[config.mk]
export PLATFORM = ihp-sg13g2
export DESIGN_NAME = axi_beat_gen
export DESIGN_NICKNAME = d
export VERILOG_FILES = /design/src/rtl/axi_beat_gen.sv
export SDC_FILE = /design/constraint.sdc
export NUM_CORES = 1
export LEC_CHECK = 0
export ABC_AREA = 1
export BUFFER_PORTS_ARGS = -buffer_cell sg13g2_buf_2
export CAP_MARGIN = 10
export CORE_AREA = 18 18 118 220
export CTS_CLUSTER_SIZE = 8
export DETAILED_ROUTE_END_ITERATION = 8
export DIE_AREA = 0 0 136 238
export PLACE_DENSITY_LB_ADDON = 0.08
export SYNTH_ARGS = -nofsm -noshare
export SYNTH_HDL_FRONTEND = slang
export SYNTH_SLANG_ARGS = --single-unit
[constraint.sdc]
create_clock -name clk -period 2.93 [get_ports clk]
set_clock_uncertainty 0.15 [all_clocks]
set_input_delay 0.586 -clock clk [delete_from_list [all_inputs] [get_ports clk]]
set_output_delay 0.586 -clock clk [all_outputs]
set_load 0.02 [all_outputs]
[src/rtl/axi_beat_gen.sv]
`default_nettype none
// ============================================================================
//  Module      : axi_beat_gen
//  Description : Splits INCR/WRAP burst commands into single addressed beats
//                {id, addr, data} presented to a downstream FIFO through a
//                one-entry valid/ready output register.
//  Revision    : 1.0 - initial release
// ============================================================================
module axi_beat_gen #(
    parameter int ID_WIDTH   = 3,
    parameter int ADDR_WIDTH = 32,
    parameter int DATA_WIDTH = 32,
    parameter int LEN_WIDTH  = 4
) (
    input  logic                                     clk,
    input  logic                                     rstn,
    input  logic                                     cmd_valid,
    output logic                                     cmd_ready,
    input  logic [ID_WIDTH-1:0]                      cmd_id,
    input  logic [ADDR_WIDTH-1:0]                    cmd_addr,
    input  logic [LEN_WIDTH-1:0]                     cmd_len,
    input  logic                                     cmd_wrap,
    input  logic                                     wdata_valid,
    output logic                                     wdata_ready,
    input  logic [DATA_WIDTH-1:0]                    wdata,
    output logic [ID_WIDTH+ADDR_WIDTH+DATA_WIDTH-1:0] out_AXI,
    output logic                                     dvalid,
    input  logic                                     dready,
    output logic                                     dlast,
    output logic                                     err_wrap
);

    localparam int                    c_STEP_BYTES = DATA_WIDTH / 8;
    localparam int                    c_STEP_SHIFT = $clog2(c_STEP_BYTES);
    localparam logic [ADDR_WIDTH-1:0] c_STEP       = ADDR_WIDTH'(c_STEP_BYTES);
    localparam logic [ADDR_WIDTH-1:0] c_LOW_MASK   = ADDR_WIDTH'(c_STEP_BYTES - 1);

    localparam logic [0:0] S_IDLE  = 1'b0;
    localparam logic [0:0] S_BURST = 1'b1;

    logic [0:0]            r_state;
    logic [0:0]            w_state_nxt;

    logic [ID_WIDTH-1:0]   r_id;
    logic [ADDR_WIDTH-1:0] r_addr;
    logic [ADDR_WIDTH-1:0] r_mask;
    logic                  r_wrap;
    logic [LEN_WIDTH-1:0]  r_beats_left;
    logic [ID_WIDTH+ADDR_WIDTH+DATA_WIDTH-1:0] r_out;
    logic                  r_dvalid;
    logic                  r_dlast;
    logic                  r_err_wrap;

    logic                  w_cmd_ready;
    logic                  w_wdata_ready;
    logic                  w_cmd_hs;
    logic                  w_wd_hs;
    logic                  w_out_hs;
    logic                  w_last_beat;
    logic                  w_wrap_legal;
    logic [ADDR_WIDTH-1:0] w_wrap_mask;
    logic [ADDR_WIDTH-1:0] w_addr_inc;
    logic [ADDR_WIDTH-1:0] w_addr_nxt;

    assign w_cmd_hs    = cmd_valid && w_cmd_ready;
    assign w_wd_hs     = wdata_valid && w_wdata_ready;
    assign w_out_hs    = r_dvalid && dready;
    assign w_last_beat = (r_beats_left == '0);

    // Only power-of-two beat counts (2/4/8/16) form a legal wrap window.
    assign w_wrap_legal = (cmd_len == LEN_WIDTH'(1)) || (cmd_len == LEN_WIDTH'(3)) ||
                          (cmd_len == LEN_WIDTH'(7)) || (cmd_len == LEN_WIDTH'(15));
    assign w_wrap_mask  = ((ADDR_WIDTH'(cmd_len) + ADDR_WIDTH'(1)) << c_STEP_SHIFT) - ADDR_WIDTH'(1);

    // Step from the aligned address so an unaligned INCR start realigns on beat 2.
    assign w_addr_inc = (r_addr & ~c_LOW_MASK) + c_STEP;
    assign w_addr_nxt = r_wrap ? ((r_addr & ~r_mask) | (w_addr_inc & r_mask)) : w_addr_inc;

    // State register.
    always_ff @(posedge clk or posedge rstn) begin
        if (rstn) begin
            r_state <= S_IDLE;
        end else begin
            r_state <= w_state_nxt;
        end
    end

    // Next-state: leave IDLE on command accept, return after the last data beat.
    always_comb begin
        w_state_nxt = r_state;
        case (r_state)
            S_IDLE:  if (w_cmd_hs) w_state_nxt = S_BURST;
            S_BURST: if (w_wd_hs && w_last_beat) w_state_nxt = S_IDLE;
            default: w_state_nxt = S_IDLE;
        endcase
    end

    // Handshake outputs; both are held low while reset is asserted.
    always_comb begin
        w_cmd_ready   = 1'b0;
        w_wdata_ready = 1'b0;
        if (!rstn) begin
            w_cmd_ready   = (r_state == S_IDLE);
            w_wdata_ready = (r_state == S_BURST) && (!r_dvalid || dready);
        end
    end

    // Burst context, address sequencing and the output beat register.
    always_ff @(posedge clk or posedge rstn) begin
        if (rstn) begin
            r_id         <= '0;
            r_addr       <= '0;
            r_mask       <= '0;
            r_wrap       <= 1'b0;
            r_beats_left <= '0;
            r_out        <= '0;
            r_dvalid     <= 1'b0;
            r_dlast      <= 1'b0;
            r_err_wrap   <= 1'b0;
        end else begin
            if (w_cmd_hs) begin
                r_id         <= cmd_id;
                r_addr       <= cmd_addr;
                r_beats_left <= cmd_len;
                r_wrap       <= cmd_wrap && w_wrap_legal;
                r_mask       <= w_wrap_mask;
                if (cmd_wrap && !w_wrap_legal) begin
                    r_err_wrap <= 1'b1;
                end
            end else if (w_wd_hs) begin
                r_addr <= w_addr_nxt;
                if (!w_last_beat) begin
                    r_beats_left <= r_beats_left - LEN_WIDTH'(1);
                end
            end

            if (w_wd_hs) begin
                r_out    <= {r_id, r_addr, wdata};
                r_dvalid <= 1'b1;
                r_dlast  <= w_last_beat;
            end else if (w_out_hs) begin
                r_dvalid <= 1'b0;
            end
        end
    end

    assign cmd_ready   = w_cmd_ready;
    assign wdata_ready = w_wdata_ready;
    assign out_AXI     = r_out;
    assign dvalid      = r_dvalid;
    assign dlast       = r_dlast;
    assign err_wrap    = r_err_wrap;

endmodule
`default_nettype wire

# After elaboration in Yosys (flattened, before gate mapping)
# Index checks and enable logic that the tools add are counted.
[totals]
word_cells = 55
register_bits = 143
output_inout_bits = 72
in_bits = 77
[classes]
bitwise = 5
mux = 13
n_addsub = 4
n_eq_ne = 5
reduce_logical = 18
[op_table]
columns = ["op", "count"]
rows = [
  ["2-to-1 mux 32 bit", 3],
  ["AND 32 bit", 2],
  ["adder 32 x 3 -> 32 bit, second input constant", 1],
  ["NOT 32 bit", 1],
  ["bitwise OR 32 bit", 1],
  ["2-to-1 mux 4 bit", 3],
  ["subtractor 7 x 1 -> 8 bit, second input constant", 1],
  ["logical AND 1 bit", 7],
  ["2-to-1 mux 1 bit", 6],
  ["adder 4 x 1 -> 5 bit, second input constant", 1],
  ["== test 4 x 1 -> 1 bit, second input constant", 1],
  ["== test 4 x 2 -> 1 bit, second input constant", 1],
  ["== test 4 x 3 -> 1 bit, second input constant", 1],
  ["== test 4 bit, second input constant", 1],
  ["zero test 4 bit", 1],
  ["logical OR 1 bit", 4],
  ["AND reduction 2 bit", 2],
  ["nonzero test 2 bit", 2],
  ["subtractor 4 x 1 -> 4 bit, second input constant", 1],
  ["zero test 1 bit", 2],
  ["inequality test 2 bit, second input constant", 1],
  ["case mux 1 bit (2 select lines)", 1],
  ["NOT 1 bit", 1],
]

# Longest topological paths before layout
# Gate-level depths: netlist of run 1.
[depth]
word_depth = 8
depth_mapped = 15
mapped_depth_nobuf = 13

# Worst setup path before layout of run 1
# OpenSTA, ideal clock, no wires.
[synth_path]
path_kind = "input -> register"
startpoint = "input port dready"
endpoint = "register r_addr[21]"
path_slack_ns = 1.114
setup_time_ns = 0.127
t_required_ns = 2.653
stages = 8
path_buffers = 1
t_arrival_ns = 1.539
cell_sequence = "nor2b_1 nor3_1 nand2_1 inv_1 nor2_1 buf_1 nand2_1 nand3_1"
[synth_via]
elab_chain_cells = 5
[synth_lines]
columns = ["item", "line_no", "source"]
rows = [
  ["start, declared", "28", "input logic dready,"],
  ["logical OR 1 bit", "104", "w_wdata_ready = (r_state == S_BURST) && (!r_dvalid || dready);"],
  ["logical AND 1 bit", "104", ""],
  ["2-to-1 mux 1 bit", "102", "if (!rstn) begin"],
  ["named net wdata_ready", "24", "output logic wdata_ready,"],
  ["logical AND 1 bit", "66", "assign w_wd_hs = wdata_valid && w_wdata_ready;"],
  ["nonzero test 2 bit (no source line)", "n/a", ""],
  ["end signal, assigned", "123", "r_addr <= cmd_addr;"],
  ["end signal, assigned", "131", "r_addr <= w_addr_nxt;"],
  ["end, declared", "45", "logic [ADDR_WIDTH-1:0] r_addr;"],
]
# The timed path passes the listed nets, and every way through them passes these cells.
# A chain may end at the register's enable or synchronous reset.

# Worst setup path in the final report of run 1
[layout_path]
startpoint = "register r_addr[3]"
endpoint = "register r_addr[30]"
[layout_via]
elab_chain_cells = 6
[layout_lines]
columns = ["item", "line_no", "source"]
rows = [
  ["adder 32 x 3 -> 32 bit *", "76", "assign w_addr_inc = (r_addr & ~c_LOW_MASK) + c_STEP;"],
  ["AND 32 bit", "77", "assign w_addr_nxt = r_wrap ? ((r_addr & ~r_mask) | (w_addr_inc & r_mask)) : w_addr_inc;"],
  ["bitwise OR 32 bit", "77", ""],
  ["2-to-1 mux 32 bit *", "77", ""],
  ["2-to-1 mux 32 bit *", "130", "end else if (w_wd_hs) begin"],
  ["2-to-1 mux 32 bit *", "121", "if (w_cmd_hs) begin"],
]
# Every way passes the cells marked *; elsewhere a longest branch is shown, timed or not. The select of a mux whose other input is x is not followed.

==> summary.txt, run 1 <==
Synthesis
  • Most numerous cell in the Yosys netlist: dfrbpq_1
  • Syn_nets: around 590
  • Seq/Total Area, Yosys: 0.607
  • Post-Synthesis Cells: between 500 and 600
  • Top FF cell, synth: dfrbpq_1
  • Synthesized flop and latch total: approximately 120
  • Mapped Avg Cell Area: between 15 and 20 µm²
  • Yosys top cell area share: 0.607
  • Post-synth top cells: 116 x dfrbpq_1, 81 x nand2_1, 61 x o21ai_1, 54 x inv_1, 41 x mux2_1
  • Yosys Warn Count: 1
  • Mapped Area: 9360 µm²
  • Ranking of synthesized cells by area: dfrbpq_1 61%, mux2_1 7.9%, nand2_1 6.3%
  • Post-synth top area cell: dfrbpq_1
  • Post-synthesis cell type count: 27

Timing
  • Slew @ Worst Pin: 394 ps
  • FMAX: about 460 MHz
  • Final setup margin: roughly 730 ps
  • Setup TNS: 0 ps
  • Max-fanout violation count: 1
  • RSZ-0062 raised after global routing: false
  • Min Hold Slack: between 100 and 150 ps
  • Fin crit share: 0.749
  • Max_slew headroom: 0.843
  • Final setup fails: 0
  • Min Clock Period, post-route: ~2200 ps
  • Slew Limit Fails: 0
  • Final Hold Vio Count: 0

Status
  • Failing checks: fanout limit
  • Status: finished with violations

Pwr
  • Clk network pwr share: 0.313
  • Pwr Density: between 500 and 600 nW/µm²
  • Sequential share of power: 0.479
  • Static leakage: 556 nW
  • Switching Fraction: 0.243
  • Final Power: 7.20 mW
  • Max IR drop VDD: 5.67 mV
  • Int Pwr: 5.45 mW
  • Logic pwr share: 0.208
  • Sw Pwr: around 1.7 mW

Clocking
  • CTS tree: built
  • Hold_buf cts: 0
  • Post-cts sizing count: 0
  • Clock Tree Buf Depth: 3
  • Root Buffer: buf_8
  • Worst-Skew Late Latency: ~370 ps
  • Inserted Clock Buffers: 49
  • Clk sinks: roughly 120
  • Clk slew on worst S/H paths: around 20 ps
  • Htree depth: 5
  • # Post-CTS Setup Buffers: 0

Die
  • # IOs: approximately 150
  • # Taps: 0
  • Initial Utilization: 0.470
  • Die width: around 140 µm
  • Cell row count: between 50 and 60
  • Die height: approximately 240 µm
  • Area of the die: around 32000 µm²
  • Core area: between 15000 and 20000 µm²

Worst setup path
  • R2r startpoint: r_addr[3]
  • Worst path cell trace: nand3_1 > nor2_2 > nand4_1 > nor3_2 > nand4_1 > nor2b_2 > nand2_2 > nor2_2 > inv_4 > o21ai_1 > o21ai_1
  • Worst R2R Path Depth: 11
  • Arrival @ worst endpoint: around 2300 ps
  • Critical path's top delay family: simple AND/OR/NAND/NOR gates
  • CP bufs+invs: 1
  • CP Class: register to register
  • Worst path max stage delay: about 360 ps
  • Crit path launch type: register
  • Worst Setup End Kind: register
  • Reg2reg end: r_addr[30]
  • CP max-delay cell: nand4_1
  • Critical Path Fanout Max: 6
  • Crit path required time: 3030 ps
  • Reg-to-reg slack, setup: about 730 ps

Placement
  • GPL Wtd Cong: about 0.53
  • HPWL after detailed placement: 14400 µm
  • Dpl cell area: between 10000 and 15000 µm²
  • IO Port Bufs: about 150
  • Pre-CTS setup slack: 741 ps
  • DP Cell Count: slightly below 700

Worst hold path
  • Hold Crit Class: register to register
  • Worst Hold Depth: 2
  • Hold EP: err_wrap
  • Hold_sp: err_wrap

Finish
  • Fin util: 0.623
  • Final Non-Filler Cells: approximately 740
  • Share of layout cells above drive strength 1: 0.280
  • Diodes inserted: 0
  • Synth-to-layout area growth: 32.5%
  • Fill count: between 1000 and 1500
  • Final Net Count: 811
  • Cell area after layout: between 10000 and 15000 µm²

Drt
  • Final WL: 18700 µm
  • WL/cell: ~25 µm
  • Initial DRC count: roughly 180
  • Antenna-violating nets left: 0
  • Total number of vias: between 4000 and 5000
  • Initial DRT Pass Iterations: 4
  • Via density: about 5.6
  • DRC Markers: 0

Global route
  • Global-route wire length before repair: 29300 µm
  • Initial antenna violation count: 0
  • Vias in the first global route: between 4000 and 5000
  • All-Layer GR Usage: 0.0799
  • Total grt overflow: 0
  • Largest net degree at the start of global routing: 17

Job
  • Max Cap Viol: 0
layout make-up:
cell class,instances,area [µm²],area share
clock buffer,49,1500,0.121
multi-input combinational,315,3140,0.254
inverter,56,314,0.0253
timing repair buffer,196,1690,0.136
clock inverter,12,65.3,0.00527
sequential,116,5680,0.458
worst max path at each step:
stage | cells after the start | slack (ps) | startpoint | endpoint
floorplan | 1 | 970 | rstn | dlast
finish | 11 | 730 | r_addr[3] | r_addr[30]
global placement | 11 | 740 | r_addr[3] | r_addr[30]
detailed placement | 11 | 740 | r_addr[3] | r_addr[30]
CTS | 11 | 720 | r_addr[3] | r_addr[30]
global route | 11 | 530 | r_addr[3] | r_addr[28]
kinds of logic after synthesis:
kind of cell,synth area share
AOI/OAI and AO/OA,0.107
xor gates and xnor gates,0.0140
buffers and inverters,0.0570
DFF,0.607
muxes,0.0795
and+or+nand+nor,0.135
cells in the final DEF, fill, tap and decap left out, drive strengths merged:
cell type	instances
buf	245
dfrbpq	116
nand2	82
inv	68
o21ai	61
mux2	41
nor2	33
a21oi	31
nand3	19
a22oi	12
xnor2	8
nor3	7
nand2b	5
nand4	5
a21o	3
nor2b	3
and2	2
nor4	2
xor2	1
tightest hold or removal path, stage by stage, from the launching register on:
cell,delay [ps]
dfrbpq_1,170
inv_1,30
o21ai_1,40
layer usage:
layer	track usage	wire (µm)	part of all wire	up-vias
Metal2	0.193	9780	0.52	1851
Metal4	0	159	0.0085	0
Metal5	0	0	0	-
Metal1	-	-	-	2254
Metal3	0.132	8770	0.47	28
power groups by stage:
| stage | registers, mW | clock network (mW) | logic (mW) |
|---|---|---|---|
| 3_3_place_gp | 3.46 | 0 | 1.50 |
| 3_5_place_dp | 3.47 | 0 | 1.51 |
| 5_1_grt | 3.52 | 2.36 | 1.66 |
| 4_1_cts | 3.46 | 2.27 | 1.53 |
| 6_report | 3.45 | 2.25 | 1.50 |
| 2_1_floorplan | 3.66 | 0 | 0.712 |
state kept, by name, summed over array words and instances, names as in the netlist:
name,cells
r_mask,5
out_AXI,67
r_beats_left,4
dlast,1
err_wrap,1
dvalid,1
r_state,1
r_wrap,1
r_addr,32
r_id,3
(Power assumes the default switching activity.)
==> run 2: changes to the inputs <==
Settings changed: ABC_AREA 1 to 0, CORE_AREA 18 18 118 220 to 18 18 119 222, DIE_AREA 0 0 136 238 to 0 0 137 240.
Clock period 2.93 ns to 1.98 ns, I/O delays scaled along.
==> run 2 against run 1 <==
  * Via count rose by 2.9%
  * Area after synthesis up 2.5%
  * Utilization up 0.91 points
  * Final cell count decreased by 5.1%
  * The run still ends with fanout limit unresolved
==> summary.txt, run 2 <==
Clocking
  • Post-cts sizing count: 0 (unchanged)
  • Clk sinks: 116 (unchanged)
  • CTS tree: built
  • Clock Tree Buf Depth: 3 (unchanged)
  • # Post-CTS Setup Buffers: 0 (unchanged)
  • Worst-Skew Late Latency: 360 ps (about the same)
  • Root Buffer: buf_8
  • Inserted Clock Buffers: 49 (unchanged)
  • Hold_buf cts: 0 (unchanged)
  • Clk slew on worst S/H paths: 20 ps (about the same)
  • Htree depth: 5 (unchanged)

Worst hold path
  • Hold Crit Class: input pin to register

Synthesis
  • Post-synth top cells: 116 x dfrbpq_1, 67 x mux2_1, 42 x o21ai_1, 39 x nand2_1, 30 x nand3_1
  • Yosys Warn Count: 1 (unchanged)
  • Yosys top cell area share: 0.592 (-0.0149)
  • Post-synth top area cell: dfrbpq_1
  • Mapped Area: 9600 µm² (+2.5%)
  • Ranking of synthesized cells by area: dfrbpq_1 59%, mux2_1 13%, o21ai_1 4.0%
  • Most numerous cell in the Yosys netlist: dfrbpq_1
  • Top FF cell, synth: dfrbpq_1
  • Seq/Total Area, Yosys: 0.592 (-0.0149)
  • Post-synthesis cell type count: 30 (+11%)
  • Synthesized flop and latch total: 116 (unchanged)
  • Mapped Avg Cell Area: 20.7 µm² (+13%)
  • Syn_nets: 541 (-7.8%)
  • Post-Synthesis Cells: 464 (-9.0%)

Pwr
  • Max IR drop VDD: 7.78 mV (+37%)
  • Pwr Density: 838 nW/µm² (+44%)
  • Static leakage: 567 nW (+1.8%)

Drt
  • Total number of vias: 4253 (+2.9%)
  • Initial DRC count: 233 (+32%)
  • Via density: 6.02 (+8.4%)
  • Initial DRT Pass Iterations: 4 (unchanged)
  • DRC Markers: 0 (unchanged)
  • WL/cell: 29.0 µm (+15%)
  • Final WL: 20500 µm (+9.5%)
  • Antenna-violating nets left: 0 (unchanged)

Finish
  • Fill count: 980 (-7.1%)
  • Multi-input logic area: 3480 µm² (+11%)
  • Highest-count cells in the layout ignoring fill and taps: 154 x buf_2, 116 x dfrbpq_1, 67 x mux2_1
  • Max FFs per register: 67 (unchanged)
  • Share of layout cells above drive strength 1: 0.303 (+0.0235)
  • Cell area after layout: 12700 µm² (+2.4%)
  • Fin util: 0.632 (+0.00911)
  • Synth-to-layout area growth: 32.4% (about the same)
  • Register area: 5680 µm² (unchanged)
  • Commonest non-fill, non-tap cell in the layout: buf_2
  • Final Net Count: 773 (-4.7%)
  • Diodes inserted: 0 (unchanged)

Die
  • Initial Utilization: 0.477 (+0.00724)
  • # Taps: 0 (unchanged)
  • # IOs: 149 (unchanged)
  • Cell row count: 53 (unchanged)
  • Die width: 137 µm (+0.74%)
  • Die height: 240 µm (+0.84%)
  • Core area: 20100 µm² (+0.97%)
  • Area of the die: 32900 µm² (+1.6%)

Worst setup path
  • Critical Path Fanout Max: 8 (+2)
  • Worst Setup End Kind: register
  • CP Class: register to register
  • Reg-to-reg slack, setup: 280 ps (-460 ps)
  • Crit path launch type: register
  • Crit path required time: 2070 ps (-960 ps)
  • Arrival @ worst endpoint: 1790 ps (-510 ps)

Placement
  • HPWL after detailed placement: 15800 µm (+10%)
  • Pre-CTS setup slack: 96.9 ps (-644 ps)
  • GPL Wtd Cong: 0.580 (+9.9%)
  • Dpl cell area: 11100 µm² (+2.8%)
  • IO Port Bufs: 148 (unchanged)

Timing
  • FMAX: 588 MHz (+29%)
  • Min Clock Period, post-route: 1700 ps (-494 ps)
  • Setup TNS: 0 ps (unchanged)
  • RSZ-0062 raised after global routing: false
  • Final setup fails: 0 (unchanged)
  • Slew @ Worst Pin: 328 ps (-65.4 ps)
  • Slew Limit Fails: 0 (unchanged)
  • Fin crit share: 0.859 (+0.110)
  • Max_slew headroom: 0.869 (+0.0261)
  • Final Hold Vio Count: 0 (unchanged)
  • Final setup margin: 279 ps (-456 ps)
  • Max-fanout violation count: 1 (unchanged)

Job
  • Max Cap Viol: 0 (unchanged)

Global route
  • Initial antenna violation count: 0 (unchanged)
  • Vias in the first global route: 4542 (+0.51%)
  • Largest net degree at the start of global routing: 17 (unchanged)
  • Total grt overflow: 0 (unchanged)
  • All-Layer GR Usage: 0.0870 (+0.00703)
  • Global-route wire length before repair: 32000 µm (+9.2%)

Status
  • Failing checks: fanout limit
  • Status: finished with violations
-- run 2: logic make-up after synthesis --
group | synth area share
buf+inv | 0.0450
xor+xnor | 0.0166
simple gates | 0.153
mux | 0.131
compound gates | 0.0628
flops | 0.592
-- run 2: path summary, 6_finish.rpt --
kind / cells past startpoint / start / end
worst max-delay path: 6 / r_addr[2] / r_addr[30]
worst max register to register: 6 / r_addr[2] / r_addr[30]
worst min register to register: 1 / r_mask[1] / r_mask[1]
min in group asynchronous: 2 / rstn / r_addr[10]
max in group asynchronous: 4 / rstn / r_addr[1]
worst min-delay path: 3 / cmd_addr[8] / r_addr[8]
-- run 2: routing by layer --
| layer | track usage | share of wire | routed length [µm] | vias to the layer above |
|---|---|---|---|---|
| Metal1 | - | - | - | 2202 |
| Metal2 | 0.224 | 0.52 | 10700 | 1977 |
| Metal3 | 0.134 | 0.46 | 9340 | 74 |
| Metal4 | 0.00113 | 0.022 | 444 | 0 |
| Metal5 | 0 | 0 | 0 | - |
-- run 2: layout make-up --
class / instances / area share
clock inverter: 12 / 0.00514
timing repair buffer: 213 / 0.147
clock buffer: 49 / 0.118
sequential: 116 / 0.447
inverter: 18 / 0.00785
multi-input combinational: 298 / 0.274
-- run 2: critical path, cell delays in order, from the launching register on --
cell	delay, ps
dfrbpq_1	240
nand3_1	190
nor3_2	300
nand4_1	230
buf_1	180
nor3_2	130
mux2_1	180
-- run 2: power by group --
group | switching [mW] | internal, mW
Combinational | 1.11 | 1.06
Clock | 0.938 | 2.41
Sequential | 0.477 | 4.66
Total | 2.53 | 8.12
-- run 2: stage by stage --
stage               cells  hold WS [ps]  total power [mW]
floorplan             464           115              6.42
global placement      644           124              7.29
detailed placement    645           130              7.35
CTS                   706          25.4              10.7
global route          706          23.8              11.1
finish                706          46.7              10.6
==> run 3: changes to the inputs <==
Settings changed: GPL_TIMING_DRIVEN set to 0.
==> run 3 against run 2 <==
  * Critical path type unchanged
  * Combinational power increased by 5%
  * Critical endpoint is now r_addr[7]
  * The run still ends with fanout limit unresolved
  * Die area stayed put
  * Sequential power is 0.8% lower
  * Highest routed layer unchanged
  * Clock-buffer cell count is the same
==> summary.txt, run 3 (synthesis results as in run 2) <==
Drt
  • Initial DRC count: 257 (+10%)
  • DRC Markers: 0 (unchanged)
  • Via density: 6.08 (+0.92%)
  • WL/cell: 31.4 µm (+8.3%)
  • Antenna-violating nets left: 0 (unchanged)
  • Total number of vias: 4353 (+2.4%)
  • Final WL: 22500 µm (+9.8%)
  • Initial DRT Pass Iterations: 4 (unchanged)

Timing
  • Final Hold Vio Count: 0 (unchanged)
  • Final setup fails: 0 (unchanged)
  • Final setup margin: 95.0 ps (-184 ps)
  • Max_slew headroom: 0.878 (+0.00926)
  • RSZ-0062 raised after global routing: false
  • Slew Limit Fails: 0 (unchanged)
  • Min Clock Period, post-route: 1890 ps (+184 ps)
  • FMAX: 531 MHz (-9.7%)
  • Slew @ Worst Pin: 305 ps (-23.2 ps)
  • Fin crit share: 0.952 (+0.0927)
  • Max-fanout violation count: 1 (unchanged)
  • Min Hold Slack: 49.3 ps (+2.61 ps)

Die
  • # Taps: 0 (unchanged)
  • # IOs: 149 (unchanged)
  • Cell row count: 53 (unchanged)
  • Initial Utilization: 0.477 (unchanged)
  • Die width: 137 µm (unchanged)
  • Core area: 20100 µm² (unchanged)
  • Area of the die: 32900 µm² (unchanged)
  • Die height: 240 µm (unchanged)

Finish
  • Register area: 5680 µm² (unchanged)
  • Diodes inserted: 0 (unchanged)
  • Fin util: 0.638 (+0.00587)
  • Share of layout cells above drive strength 1: 0.316 (+0.0125)
  • Commonest non-fill, non-tap cell in the layout: buf_2
  • Max FFs per register: 67 (unchanged)
  • Multi-input logic area: 3480 µm² (unchanged)
  • Highest-count cells in the layout ignoring fill and taps: 165 x buf_2, 116 x dfrbpq_1, 67 x mux2_1
  • Final Net Count: 783 (+1.3%)
  • Synth-to-layout area growth: 33.6%
  • Cell area after layout: 12800 µm² (+0.93%)
  • Fill count: 986 (+0.61%)

Placement
  • IO Port Bufs: 148 (unchanged)
  • HPWL after detailed placement: 17600 µm (+11%)
  • Pre-CTS setup slack: -142 ps (-238 ps)
  • GPL Wtd Cong: 0.562 (-3.1%)
  • Dpl cell area: 11200 µm² (+0.98%)

Clocking
  • Root Buffer: buf_8
  • Inserted Clock Buffers: 49 (unchanged)
  • Worst-Skew Late Latency: 360 ps (about the same)
  • Clk slew on worst S/H paths: 20 ps (about the same)
  • Clock Tree Buf Depth: 3 (unchanged)
  • Htree depth: 5 (unchanged)
  • CTS tree: built
  • Clk sinks: 116 (unchanged)

Worst hold path
  • Hold Crit Class: input pin to register

Worst setup path
  • Worst Setup End Kind: register
  • Critical Path Fanout Max: 8 (unchanged)
  • Crit path launch type: register
  • CP Class: register to register
  • Arrival @ worst endpoint: 1960 ps (+170 ps)
  • Crit path required time: 2050 ps (-20 ps)

Global route
  • All-Layer GR Usage: 0.0945 (+0.00758)
  • Total grt overflow: 0 (unchanged)
  • Largest net degree at the start of global routing: 17 (unchanged)
  • Initial antenna violation count: 0 (unchanged)
  • Vias in the first global route: 4530 (-0.26%)
  • Global-route wire length before repair: 34100 µm (+6.7%)

Job
  • Max Cap Viol: 0 (unchanged)

Status
  • Failing checks: fanout limit
  • Status: finished with violations

Pwr
  • Pwr Density: 836 nW/µm² (-0.29%)
  • Final Power: 10.7 mW (+0.63%)
  • Max IR drop VDD: 10.2 mV (+32%)
  • Static leakage: 560 nW (-1.1%)
==> run 3: layer usage <==
metal   vias to the layer above  GRT usage  wire, µm
Metal3                       89      0.141      9860
Metal5                        -          0         0
Metal2                     2043      0.247     12000
Metal1                     2221          -         -
Metal4                        0    0.00452       627
==> run 3: what timing repair did <==
item,4_1_cts,5_1_grt
endpoints found under the setup margin,0,2
gates resized for setup,0,1
setup buffers,0,1
hold buffers,0,0
==> run 3: path summary, 6_finish.rpt <==
| kind | startpoint | end | slack [ps] | depth (start not counted) |
|---|---|---|---|---|
| worst max-delay path | r_state | r_addr[7] | 90 | 9 |
| worst min-delay path | cmd_addr[10] | r_addr[10] | 50 | 3 |
| worst max register to register | r_state | r_addr[7] | 90 | 9 |
| worst min register to register | out_AXI[54] | out_AXI[54] | 130 | 2 |
| max in group asynchronous | rstn | out_AXI[40] | 570 | 6 |
| min in group asynchronous | rstn | r_addr[3] | 250 | 3 |
==> run 3: area by class of cell <==
type | instances | area share
clock buffers | 49 | 0.117
plain buffers | 32 | 0.0260
multi-input cells | 298 | 0.272
repair buffers | 191 | 0.129
clock inverters | 12 | 0.00509
inverters | 18 | 0.00778
flip-flops and latches | 116 | 0.443
==> run 3: through the flow <==
step           TNS, ps  std cells
6_report             0        716
5_1_grt              0        716
2_1_floorplan        0        464
3_5_place_dp     -4180        654
4_1_cts              0        715
3_3_place_gp    -26940        612
==> run 3: power by group <==
group	internal, mW	switching (mW)
combinational	1.09	1.18
sequential	4.65	0.439
clock	2.41	0.944
total	8.15	2.56
==> run 3: critical path, cell delays in order (launching register included) <==
cell and delay [ps]:
dfrbpq_1 190, nor2b_1 180, and3_1 190, buf_8 90, buf_1 190, buf_2 170
buf_1 220, nand3_1 150, xor2_1 120, o21ai_1 100
